$ cat src/rtl/pipe_hazard_ctrl_pkg.sv
// pipe_hazard_ctrl_pkg: shared front-end FSM encodings and register-file constants
package pipe_hazard_ctrl_pkg;
  localparam int REG_W = 5;
  localparam logic [REG_W-1:0] REG_ZERO = '0;
  typedef enum logic [1:0] {
    ST_RUN       = 2'd0,
    ST_MDU_WAIT  = 2'd1,
    ST_IMEM_WAIT = 2'd2
  } state_e;
endpackage

$ cat src/rtl/pipe_hazard_ctrl_hazard_detect.sv
// pipe_hazard_ctrl_hazard_detect: load-use compare between ID sources and the load in EX
module pipe_hazard_ctrl_hazard_detect
  import pipe_hazard_ctrl_pkg::*;
(
  input  logic [REG_W-1:0] id_rs_i,
  input  logic [REG_W-1:0] id_rt_i,
  input  logic             id_uses_rs_i,
  input  logic             id_uses_rt_i,
  input  logic             ex_mem_read_i,
  input  logic [REG_W-1:0] ex_rd_i,
  output logic             load_use_o
);
  assign load_use_o = ex_mem_read_i && ex_rd_i != REG_ZERO &&
                      ((id_uses_rs_i && id_rs_i == ex_rd_i) || (id_uses_rt_i && id_rt_i == ex_rd_i));
endmodule

$ cat src/rtl/pipe_hazard_ctrl.sv
// pipe_hazard_ctrl: front-end sequencer for load-use, branch, MUL/DIV and IMEM wait hazards
module pipe_hazard_ctrl
  import pipe_hazard_ctrl_pkg::*;
#(
  parameter int MDU_LAT      = 4,
  parameter int IMEM_TIMEOUT = 64,
  parameter int CNT_W        = 32
) (
  input  logic             clk,
  input  logic             reset_n,
  input  logic [REG_W-1:0] id_rs,
  input  logic [REG_W-1:0] id_rt,
  input  logic             id_uses_rs,
  input  logic             id_uses_rt,
  input  logic             ex_mem_read,
  input  logic [REG_W-1:0] ex_rd,
  input  logic             ex_branch_taken,
  input  logic             ex_mdu_start,
  input  logic             imem_ready,
  output logic             pc_we,
  output logic             if_id_we,
  output logic             if_id_flush,
  output logic             id_ex_bubble,
  output logic             ex_stall,
  output logic             imem_err,
  output logic [CNT_W-1:0] stall_cycles
);
  localparam int MDU_W  = $clog2(MDU_LAT + 1);
  localparam int WAIT_W = $clog2(IMEM_TIMEOUT + 1);
  state_e state_q, state_d;
  logic [MDU_W-1:0] mdu_cnt_q, mdu_cnt_d;
  logic [WAIT_W-1:0] wait_cnt_q, wait_cnt_d;
  logic imem_err_q;
  logic [CNT_W-1:0] stall_cycles_q;
  logic load_use;
  logic pc_we_c, if_id_we_c, flush_c, bubble_c, ex_stall_c;

  pipe_hazard_ctrl_hazard_detect u_hazard_detect (
    .id_rs_i      (id_rs),
    .id_rt_i      (id_rt),
    .id_uses_rs_i (id_uses_rs),
    .id_uses_rt_i (id_uses_rt),
    .ex_mem_read_i(ex_mem_read),
    .ex_rd_i      (ex_rd),
    .load_use_o   (load_use)
  );

  always_comb begin
    state_d    = ST_RUN;
    mdu_cnt_d  = mdu_cnt_q;
    wait_cnt_d = wait_cnt_q;
    pc_we_c    = 1'b1;
    if_id_we_c = 1'b1;
    flush_c    = 1'b0;
    bubble_c   = 1'b0;
    ex_stall_c = 1'b0;
    case (state_q)
      ST_MDU_WAIT: begin
        pc_we_c    = 1'b0;
        if_id_we_c = 1'b0;
        ex_stall_c = 1'b1;
        mdu_cnt_d  = mdu_cnt_q - 1'b1;
        state_d    = mdu_cnt_q == MDU_W'(1) ? ST_RUN : ST_MDU_WAIT;
      end
      ST_IMEM_WAIT: begin
        pc_we_c    = 1'b0;
        state_d    = ST_IMEM_WAIT;
        wait_cnt_d = wait_cnt_q == WAIT_W'(IMEM_TIMEOUT) ? wait_cnt_q : wait_cnt_q + 1'b1;
        if (ex_branch_taken) begin
          pc_we_c    = 1'b1;
          flush_c    = 1'b1;
          bubble_c   = 1'b1;
          wait_cnt_d = '0;
          state_d    = ST_RUN;
        end else if (load_use) begin
          if_id_we_c = 1'b0;
          bubble_c   = 1'b1;
        end else if (imem_ready) begin
          pc_we_c    = 1'b1;
          wait_cnt_d = '0;
          state_d    = ST_RUN;
        end else begin
          flush_c = 1'b1;
        end
      end
      default: begin
        if (ex_branch_taken) begin
          flush_c  = 1'b1;
          bubble_c = 1'b1;
        end else if (ex_mdu_start) begin
          pc_we_c    = 1'b0;
          if_id_we_c = 1'b0;
          ex_stall_c = 1'b1;
          mdu_cnt_d  = MDU_W'(MDU_LAT - 1);
          state_d    = ST_MDU_WAIT;
        end else if (load_use) begin
          pc_we_c    = 1'b0;
          if_id_we_c = 1'b0;
          bubble_c   = 1'b1;
        end else if (!imem_ready) begin
          pc_we_c    = 1'b0;
          flush_c    = 1'b1;
          wait_cnt_d = WAIT_W'(1);
          state_d    = ST_IMEM_WAIT;
        end
      end
    endcase
  end

  // While reset is asserted the latches see NOPs and the PC holds, regardless of state
  assign pc_we        = reset_n & pc_we_c;
  assign if_id_we     = reset_n & if_id_we_c;
  assign if_id_flush  = ~reset_n | flush_c;
  assign id_ex_bubble = ~reset_n | bubble_c;
  assign ex_stall     = reset_n & ex_stall_c;
  assign imem_err     = imem_err_q;
  assign stall_cycles = stall_cycles_q;

  always_ff @(posedge clk or negedge reset_n) begin
    if (!reset_n) begin
      state_q        <= ST_RUN;
      mdu_cnt_q      <= '0;
      wait_cnt_q     <= '0;
      imem_err_q     <= 1'b0;
      stall_cycles_q <= '0;
    end else begin
      state_q        <= state_d;
      mdu_cnt_q      <= mdu_cnt_d;
      wait_cnt_q     <= wait_cnt_d;
      imem_err_q     <= imem_err_q | (wait_cnt_d == WAIT_W'(IMEM_TIMEOUT));
      stall_cycles_q <= (!pc_we && !(&stall_cycles_q)) ? stall_cycles_q + 1'b1 : stall_cycles_q;
    end
  end
endmodule

$ cat config.mk
export PLATFORM = asap7
export DESIGN_NAME = pipe_hazard_ctrl
export DESIGN_NICKNAME = d
export VERILOG_FILES = /design/src/rtl/pipe_hazard_ctrl_pkg.sv /design/src/rtl/pipe_hazard_ctrl_hazard_detect.sv /design/src/rtl/pipe_hazard_ctrl.sv
export SDC_FILE = /design/constraint.sdc
export NUM_CORES = 1
export LEC_CHECK = 0
export BUFFER_PORTS_ARGS = -buffer_cell BUFx3_ASAP7_75t_R
export CORE_UTILIZATION = 48
export CORNER = BC
export DETAILED_ROUTE_END_ITERATION = 6
export GPL_ROUTABILITY_DRIVEN = 0
export GPL_TIMING_DRIVEN = 0
export MAX_ROUTING_LAYER = M5
export PLACE_DENSITY = 0.8
export SLEW_MARGIN = 5
export SYNTH_ARGS = -nofsm -noshare
export SYNTH_HDL_FRONTEND = slang
export SYNTH_HIERARCHICAL = 1
export SYNTH_MINIMUM_KEEP_SIZE = 0
export SYNTH_SLANG_ARGS = --single-unit
$ cat constraint.sdc
# times in ps, capacitances in fF
create_clock -name clk -period 275 [get_ports clk]
set_input_delay 41.25 -clock clk [delete_from_list [all_inputs] [get_ports clk]]
set_output_delay 41.25 -clock clk [all_outputs]
set_load 1 [all_outputs]
==> results of run 1 <==
[power breakdown]
group / internal (mW) / switching [mW]
sequential: 0.291 / 0.0646
clock: 0.0515 / 0.0792
combinational: 0.225 / 0.171
total: 0.567 / 0.315
[metrics by stage]
stage               worst slack [ps]  cell area, um^2
floorplan                      -27.7             41.5
global placement               -53.1             48.6
detailed placement             -55.2             48.6
CTS                           0.0962             49.9
global route                  0.0131             50.0
finish                          2.22             50.0
[sequential cells by signal (all words and copies together) (netlist names)]
register / count
imem_err: 1
state_q: 2
wait_cnt_q: 7
mdu_cnt_q: 3
stall_cycles: 32
[path summary, 6_finish.rpt]
path,cells past startpoint,endpoint,slack [ps]
max,13,stall_cycles[27],2
min,1,stall_cycles[8],10
max reg2reg,7,stall_cycles[30],12
min reg2reg,1,stall_cycles[31],39
max in group asynchronous,1,stall_cycles[29],232
min in group clk,4,state_q[1],30
[worst max-delay path: stages]
cell,delay (ps)
BUFx3_ASAP7_75t_R,12
XNOR2x2_ASAP7_75t_R,20
AND4x1_ASAP7_75t_R,23
AND3x1_ASAP7_75t_R,18
OA211x2_ASAP7_75t_R,21
INVx2_ASAP7_75t_R,8
AO21x2_ASAP7_75t_R,19
OA211x2_ASAP7_75t_R,25
BUFx3_ASAP7_75t_R,16
AO21x2_ASAP7_75t_R,22
BUFx6f_ASAP7_75t_R,16
OR5x1_ASAP7_75t_R,35
XNOR2x2_ASAP7_75t_R,23
[what timing repair did]
| action | 4_1_cts | 5_1_grt |
|---|---|---|
| pin swaps | 1 | 1 |
| hold buffers | 0 | 0 |
| setup buffers | 6 | 1 |
| setup endpoints to repair | 14 | 6 |
| resized for setup | 4 | 0 |
| gates cloned | 0 | 0 |
[placed cells by master, fill, tap and decap left out]
master                    n
NOR3x1_ASAP7_75t_R        2
AND2x4_ASAP7_75t_R        1
OR3x2_ASAP7_75t_R         1
AOI21x1_ASAP7_75t_R       6
OR4x2_ASAP7_75t_R         6
OAI21x1_ASAP7_75t_R      14
AO32x1_ASAP7_75t_R        1
OA31x2_ASAP7_75t_R        1
OA21x2_ASAP7_75t_R        7
BUFx12_ASAP7_75t_R        1
OR3x1_ASAP7_75t_R        15
XNOR2x1_ASAP7_75t_R       7
BUFx3_ASAP7_75t_R        68
OR2x4_ASAP7_75t_R         1
OA211x2_ASAP7_75t_R       5
INVx1_ASAP7_75t_R        43
OR5x1_ASAP7_75t_R         7
OR4x1_ASAP7_75t_R        13
AND2x2_ASAP7_75t_R        9
AO21x1_ASAP7_75t_R        7
XNOR2x2_ASAP7_75t_R      26
NOR2x1_ASAP7_75t_R        8
OR3x4_ASAP7_75t_R         3
OR2x2_ASAP7_75t_R         6
AO31x2_ASAP7_75t_R        2
NAND2x1_ASAP7_75t_R       7
AND4x1_ASAP7_75t_R        4
INVx3_ASAP7_75t_R         1
AND3x1_ASAP7_75t_R        7
AO21x2_ASAP7_75t_R        2
TIEHIx1_ASAP7_75t_R      45
DFFASRHQNx1_ASAP7_75t_R  45
BUFx2_ASAP7_75t_R        10
MAJx2_ASAP7_75t_R         1
INVx2_ASAP7_75t_R         1
BUFx6f_ASAP7_75t_R        3
[area by class of cell]
type | count | area (um^2) | share of cell area (%)
Tie cell | 45 | 1.97 | 3.94
Buffer | 10 | 0.977 | 1.96
Timing Repair Buffer | 66 | 5.77 | 11.6
Tap cell | 66 | 1.92 | 3.85
Clock buffer | 6 | 0.598 | 1.20
Sequential cell | 45 | 17.1 | 34.1
Clock inverter | 1 | 0.0729 | 0.146
Inverter | 44 | 1.94 | 3.88
Multi-Input combinational cell | 169 | 19.7 | 39.3
[kinds of logic (layout without fill, tap and decap cells)]
logic type | Yosys count | count (layout) | share of synthesized area, %
and+or+nand+nor | 90 | 90 | 22.4
buffers and inverters | 54 | 127 | 7.02
AOI/OAI and AO/OA | 45 | 45 | 13.3
DFF | 45 | 45 | 43.2
xor gates and xnor gates | 33 | 33 | 13.7
adders and majority gates | 1 | 1 | 0.333
other | 1 | 45 | 0.111
[routing by layer]
layer	up-vias	global-route usage [%]	wire (um)
M7	-	-	0
M6	0	-	0
M5	0	2.29	23
M4	25	2.73	57
M3	130	14.8	361
M2	1537	15.5	262
M1	1077	-	-
==> results by stage, run 1 <==
Status:
- The run finished with clean final reports.

Place:
- Summed over all nets, the half-perimeter wirelength after detailed placement is 551 um.
- The number of buffers added on ports is 59.
- The total instance count after detailed placement is 438.

CTS:
- TritonCTS built the clock tree.
- The total CTS buffers is 5.
- The number of clock sinks is 45.
- Counting along the longest clock path gives a buffer depth of 2.
- The cell chosen for the clock root is BUFx2_ASAP7_75t_R.
- The clock-pin transition on the worst setup and hold timing paths is 29 ps.
- The H-tree was split into 2 levels.
- The later pin in the worst-skew pair is clocked with a latency of 42 ps.

Timing:
- The final-report hold violation count is 0.
- In the finished design, the share of the clock period the worst path needs comes to 99.2%.
- The worst slew slack as a fraction of its limit is 61.5%.
- The final number of max-transition violations is 0.
- The fmax is 3670 MHz.
- Setup repair after global routing left no endpoint under its margin.
- Across the routed clock network, the largest skew measured is 5.16 ps.
- For the pin with the worst max-slew slack, the measured transition is 123 ps.
- The number of failing setup endpoints in the final timing report is 0.
- The total negative slack is 0 ps.
- Counting I/O delays and the setup requirement, the final critical path takes 273 ps.
- Across all hold checks on the routed design, the worst slack comes to 10.1 ps.

Route:
- After the first detailed-routing iteration, the DRC count stood at 54.
- After detailed routing, the average wire length per cell comes to 1.56 um.
- Before antenna repair, the detailed router went through 3 iterations.
- The post-route DRC violation count is 0.
- In the routed layout, each cell is associated on average with a via count of 6.13.
- For this block, the routed nets add up to 704 um of wire.
- The antenna violation net count after detailed routing is 0.
- The number of vias after detailed routing is 2769.

Synth:
- Ranked by total cell area, the synthesized netlist is headed by DFFASRHQNx1_ASAP7_75t_R 43%, XNOR2x2_ASAP7_75t_R 11%, INVx1_ASAP7_75t_R 4.9%.
- The sequential share of the synthesized area is 43.2%.
- The cell with the most instances after synthesis is DFFASRHQNx1_ASAP7_75t_R.
- The commonest cells after synthesis are 45 x DFFASRHQNx1_ASAP7_75t_R, 44 x INVx1_ASAP7_75t_R, 26 x XNOR2x2_ASAP7_75t_R.
- The distinct cell type count of the synthesized netlist is 32.
- The synthesized design contains 45 register bits.
- The most frequently used flop master after synthesis is DFFASRHQNx1_ASAP7_75t_R.
- Synthesis handed over a netlist of 269 instances.
- The async set-or-reset flop fraction in the synthesized netlist is 100%.
- Of all cell types, the one taking the most synthesized area is DFFASRHQNx1_ASAP7_75t_R.
- The share of the synthesized area in the top cell type is 43.2%.
- A synthesized cell averages 0.147 um^2.
- The cell area that synthesis handed to floorplanning was 39.5 um^2.
- Yosys printed 33 warnings.

Worst setup path:
- The maximum fanout along the worst path is 10.
- STA classifies the critical path endpoint as a flip-flop.
- The critical path is of the in -> reg type.
- The startpoint identified for the worst register-to-register timing path is stall_cycles[1].
- The arrival time reported for the critical path endpoint is 302 ps.
- Data on the critical path is required at its endpoint by 304 ps.
- The most critical setup path has its startpoint at ex_rd[3].
- The kind of launch point of the worst setup path is a primary input.

Finish:
- For this run, the share of the core covered by cells in the final layout is 62.2%.
- The number of antenna diodes in the final layout is 0.
- Counting the fill cells in the layout gives 433.
- The net count of the finished layout is 409.
- The synthesis-to-layout area growth is 26.6%.
- The fraction of layout instances using a drive strength above 1 is 40.2%.
- The number of standard cells in the layout, taps in and fillers out is 452.

Die:
- For this configuration, the core starts out at a cell density of 49.1%.
- The area of the core is 80.4 um^2.
- In this run the count of I/O pins placed on the die edge is 61.
- The die extent in x is 11.1 um.
- The full die area is 122 um^2.
- The number of rows created at floorplan is 33.
- The die is 11.1 um tall.

Job:
- Max-cap violations in this run came to 0.

Power:
- The worst voltage drop across the vdd grid is 4.49 mV.
- Dividing total power by cell area gives a power density of 17700 nW/um^2.
- For this design the static power due to leakage is 29.9 nW.
- Overall power consumption after layout is estimated at 0.883 mW.

Global route:
- The combined global-route utilization of all metal layers is 9.40%.
- The via count of the first global-routing pass is 2595.
- The first global-routing pass estimated 1180 um of wire.
- Entering global routing, the biggest net connects 51 pins.
- The total congestion overflow after global routing is 0.

Hold path:
- The min-delay analysis places its worst path in the category in -> async.
(Power assumes the default switching activity.)
==> run 2, diff against run 1 <==
--- a/config.mk
+++ b/config.mk
@@ -6,6 +6,7 @@
 export NUM_CORES = 1
 export LEC_CHECK = 0
 export BUFFER_PORTS_ARGS = -buffer_cell BUFx3_ASAP7_75t_R
+export CORE_ASPECT_RATIO = 1.4
 export CORE_UTILIZATION = 48
 export CORNER = BC
 export DETAILED_ROUTE_END_ITERATION = 6
@@ -13,6 +14,8 @@
 export GPL_TIMING_DRIVEN = 0
 export MAX_ROUTING_LAYER = M5
 export PLACE_DENSITY = 0.8
+export RECOVER_POWER = 100
+export SKIP_LAST_GASP = 1
 export SLEW_MARGIN = 5
 export SYNTH_ARGS = -nofsm -noshare
 export SYNTH_HDL_FRONTEND = slang
==> results by stage, run 2 (synthesis gave the netlist of run 1 again) <==
Status:
- The flow ran to the end, and the final reports show no timing, DRC or antenna violations.

Die:
- The die is 12.7 um tall.
- The die extent in x is 9.66 um.
- The number of rows created at floorplan is 39.
- The area of the core is 80.2 um^2.
- In this run the count of I/O pins placed on the die edge is 61.
- The initial core utilization is 49.2%.
- The full die area is 123 um^2.

CTS:
- The clock drives 45 sinks.
- The total number of H-tree levels is 2.
- The cell chosen for the clock root is BUFx2_ASAP7_75t_R.
- The CTS tree is done.
- The maximum number of buffers from clock root to sink is 2.
- The clock latency of the later-clocked register in the worst-skew pair is 41 ps.
- The number of clock buffers added by TritonCTS is 5.
- The clock-pin transition on the worst setup and hold timing paths is 30 ps.

Worst setup path:
- Together, buffers and inverters on the worst path number 3.
- Walking the worst path, the cells encountered are BUFx2 -> XNOR2x2 -> AND4x1 -> AND3x1 -> OA211x2 -> INVx2 -> AO21x2 -> OA211x2 -> AO21x2 -> BUFx6f -> OR5x1 -> XNOR2x2.
- Data arrives at the worst endpoint at 294 ps.
- The cell with the largest stage delay on the worst path is OR5x1_ASAP7_75t_R.
- The dominant delay contributor by cell family on the critical path is compound AO/OA/AOI/OAI gates.
- For the worst setup path, the data required time is 302 ps.
- For this run, the slowest stage of the critical path takes 35 ps.
- The endpoint type of the worst setup path is a flip-flop.
- Along the worst path, the maximum fanout reaches 5.
- The worst setup path is of the in -> reg kind.
- STA classifies the critical path startpoint as a primary input.

Timing:
- Clock skew on the completed layout was measured at 3.94 ps.
- Setup repair after global routing left no endpoint under its margin.
- The number of failing setup endpoints in the final timing report is 0.
- Measured against its own limit, the worst slew margin works out to 47.4%.
- The transition time at the pin with the least slew margin is 168 ps.
- The final-report hold violation count is 0.
- The period utilization is 97.0%.
- Timing would allow up to 3750 MHz.
- The final number of max-transition violations was 0.
- The final worst hold slack is 24.7 ps.
- The final period demand of the worst path is 267 ps.

Finish:
- The top cell types in the final layout, fill and taps aside, are 54 x BUFx2_ASAP7_75t_R, 45 x DFFASRHQNx1_ASAP7_75t_R, 45 x TIEHIx1_ASAP7_75t_R, 43 x INVx1_ASAP7_75t_R, 26 x XNOR2x2_ASAP7_75t_R.
- The synthesis-to-layout area growth is 24.7%.
- The fraction of layout instances using a drive strength above 1 is 39.3%.
- The finished cells cover 49.2 um^2.
- The layout filler cell count is 456.
- 0 antenna diodes ended up in the layout.
- The register with the most flip-flops in the layout has 32 of them.
- Leaving out fill and tap cells, the most frequent cell in the layout is BUFx2_ASAP7_75t_R.
- The net count of the finished layout is 404.

Hold path:
- The type of the most critical hold path is in -> async.

Power:
- For this design the ratio of total power to cell area is 17300 nW/um^2.
- The worst voltage drop across the vdd grid is 3.55 mV.
- The analysis attributes to cell leakage a power of 27.8 nW.

Route:
- In the final routing, the length of wire on M2 measures 247 um.
- The per-cell via count in the routed design is 6.05.
- The count of nets left with antenna violations once routing finished came out at 0.
- The total length of routed M3 wires is 385 um.
- The number of vias after detailed routing is 2784.
- The routed design has 720 um of wire.
- The number of iterations in the first detailed-routing pass is 3.
- The post-route DRC violation count is 0.
- After the first detailed-routing iteration, the DRC count stood at 75.
- Wire segments on M4 add up to 69 um in the final route.
- The post-detailed-route wirelength per cell is 1.57 um.

Place:
- Input and output buffers added on the ports amount to 59.
- After detailed placement, the total cell area comes to 48.9 um^2.
- The placed wire-length estimate is 564 um.

Global route:
- The total overflow left after global routing is 0.
- The combined global-route utilization of all metal layers is 9.91%.
- The maximum number of pins on one net before global-route repair is 51.
- The first global-routing pass estimated 1220 um of wire.
- The via count of the first global-routing pass is 2689.

Job:
- The max-cap check violation count is 0.
run 2: changes by cell type in the layout (fill, tap and decap cells not counted), sizes merged:
cell  before  now
BUF       82   78
run 2: repair_timing:
action,in CTS,in global routing
resized for setup,3,1
setup buffers,2,0
hold buffers,0,0
endpoints found under the hold margin,0,0
endpoints found under the setup margin,15,4
gates cloned,0,1
pin swaps,2,1
run 2: report_power, final:
group,switching [mW],internal (mW)
clock network,0.0801,0.0478
logic,0.167,0.202
registers,0.0645,0.291
total,0.311,0.541
run 2: worst register-to-register path, stage by stage (launching register included):
cell and delay, ps:
DFFASRHQNx1_ASAP7_75t_R 59, OR4x1_ASAP7_75t_R 42, OR4x2_ASAP7_75t_R 45, OR2x2_ASAP7_75t_R 23, OR3x1_ASAP7_75t_R 22, BUFx6f_ASAP7_75t_R 16
OR3x4_ASAP7_75t_R 37, XNOR2x1_ASAP7_75t_R 10
run 2: area by class of cell:
| class | instances | area [um^2] | area share (%) |
|---|---|---|---|
| flip-flops and latches | 45 | 17.1 | 34.7 |
| plain buffers | 9 | 0.889 | 1.81 |
| clock inverters | 1 | 0.0729 | 0.148 |
| clock buffers | 7 | 0.612 | 1.24 |
| well taps | 78 | 2.27 | 4.62 |
| repair buffers | 62 | 4.80 | 9.75 |
| inverters | 44 | 1.94 | 3.94 |
| multi-input cells | 169 | 19.6 | 39.8 |
| tie cells | 45 | 1.97 | 4.00 |
run 2: metal layers:
layer | vias to the layer above | track usage, % | part of all wire (%)
M1 | 1068 | - | -
M6 | 0 | - | 0
M2 | 1547 | 15.7 | 34
M7 | - | - | 0
M4 | 27 | 3.03 | 9.6
M5 | 0 | 2.06 | 2.5
M3 | 142 | 16.2 | 53
run 2: final timing paths:
check,from,endpoint,slack (ps),depth (start not counted)
min in group clk,ex_mdu_start,state_q[1],31,4
hold / removal,reset_n,stall_cycles[3],25,1
max in group asynchronous,reset_n,imem_err,212,1
setup / recovery,ex_rd[3],stall_cycles[27],8,12
hold reg to reg,stall_cycles[31],stall_cycles[31],39,1
setup reg to reg,stall_cycles[1],stall_cycles[20],9,7
run 2: through the flow:
step	setup TNS [ps]	cells	setup slack, ps	power (mW)	utilization, %
after floorplan	-439	313	-27.7	0.638	-
after global placement	-1292	450	-55.0	0.741	61.0
after detailed placement	-1314	450	-55.5	0.747	61.0
after CTS	0	460	0.907	0.873	62.2
after global routing	0	460	2.58	0.884	61.4
final	0	460	8.29	0.852	61.4
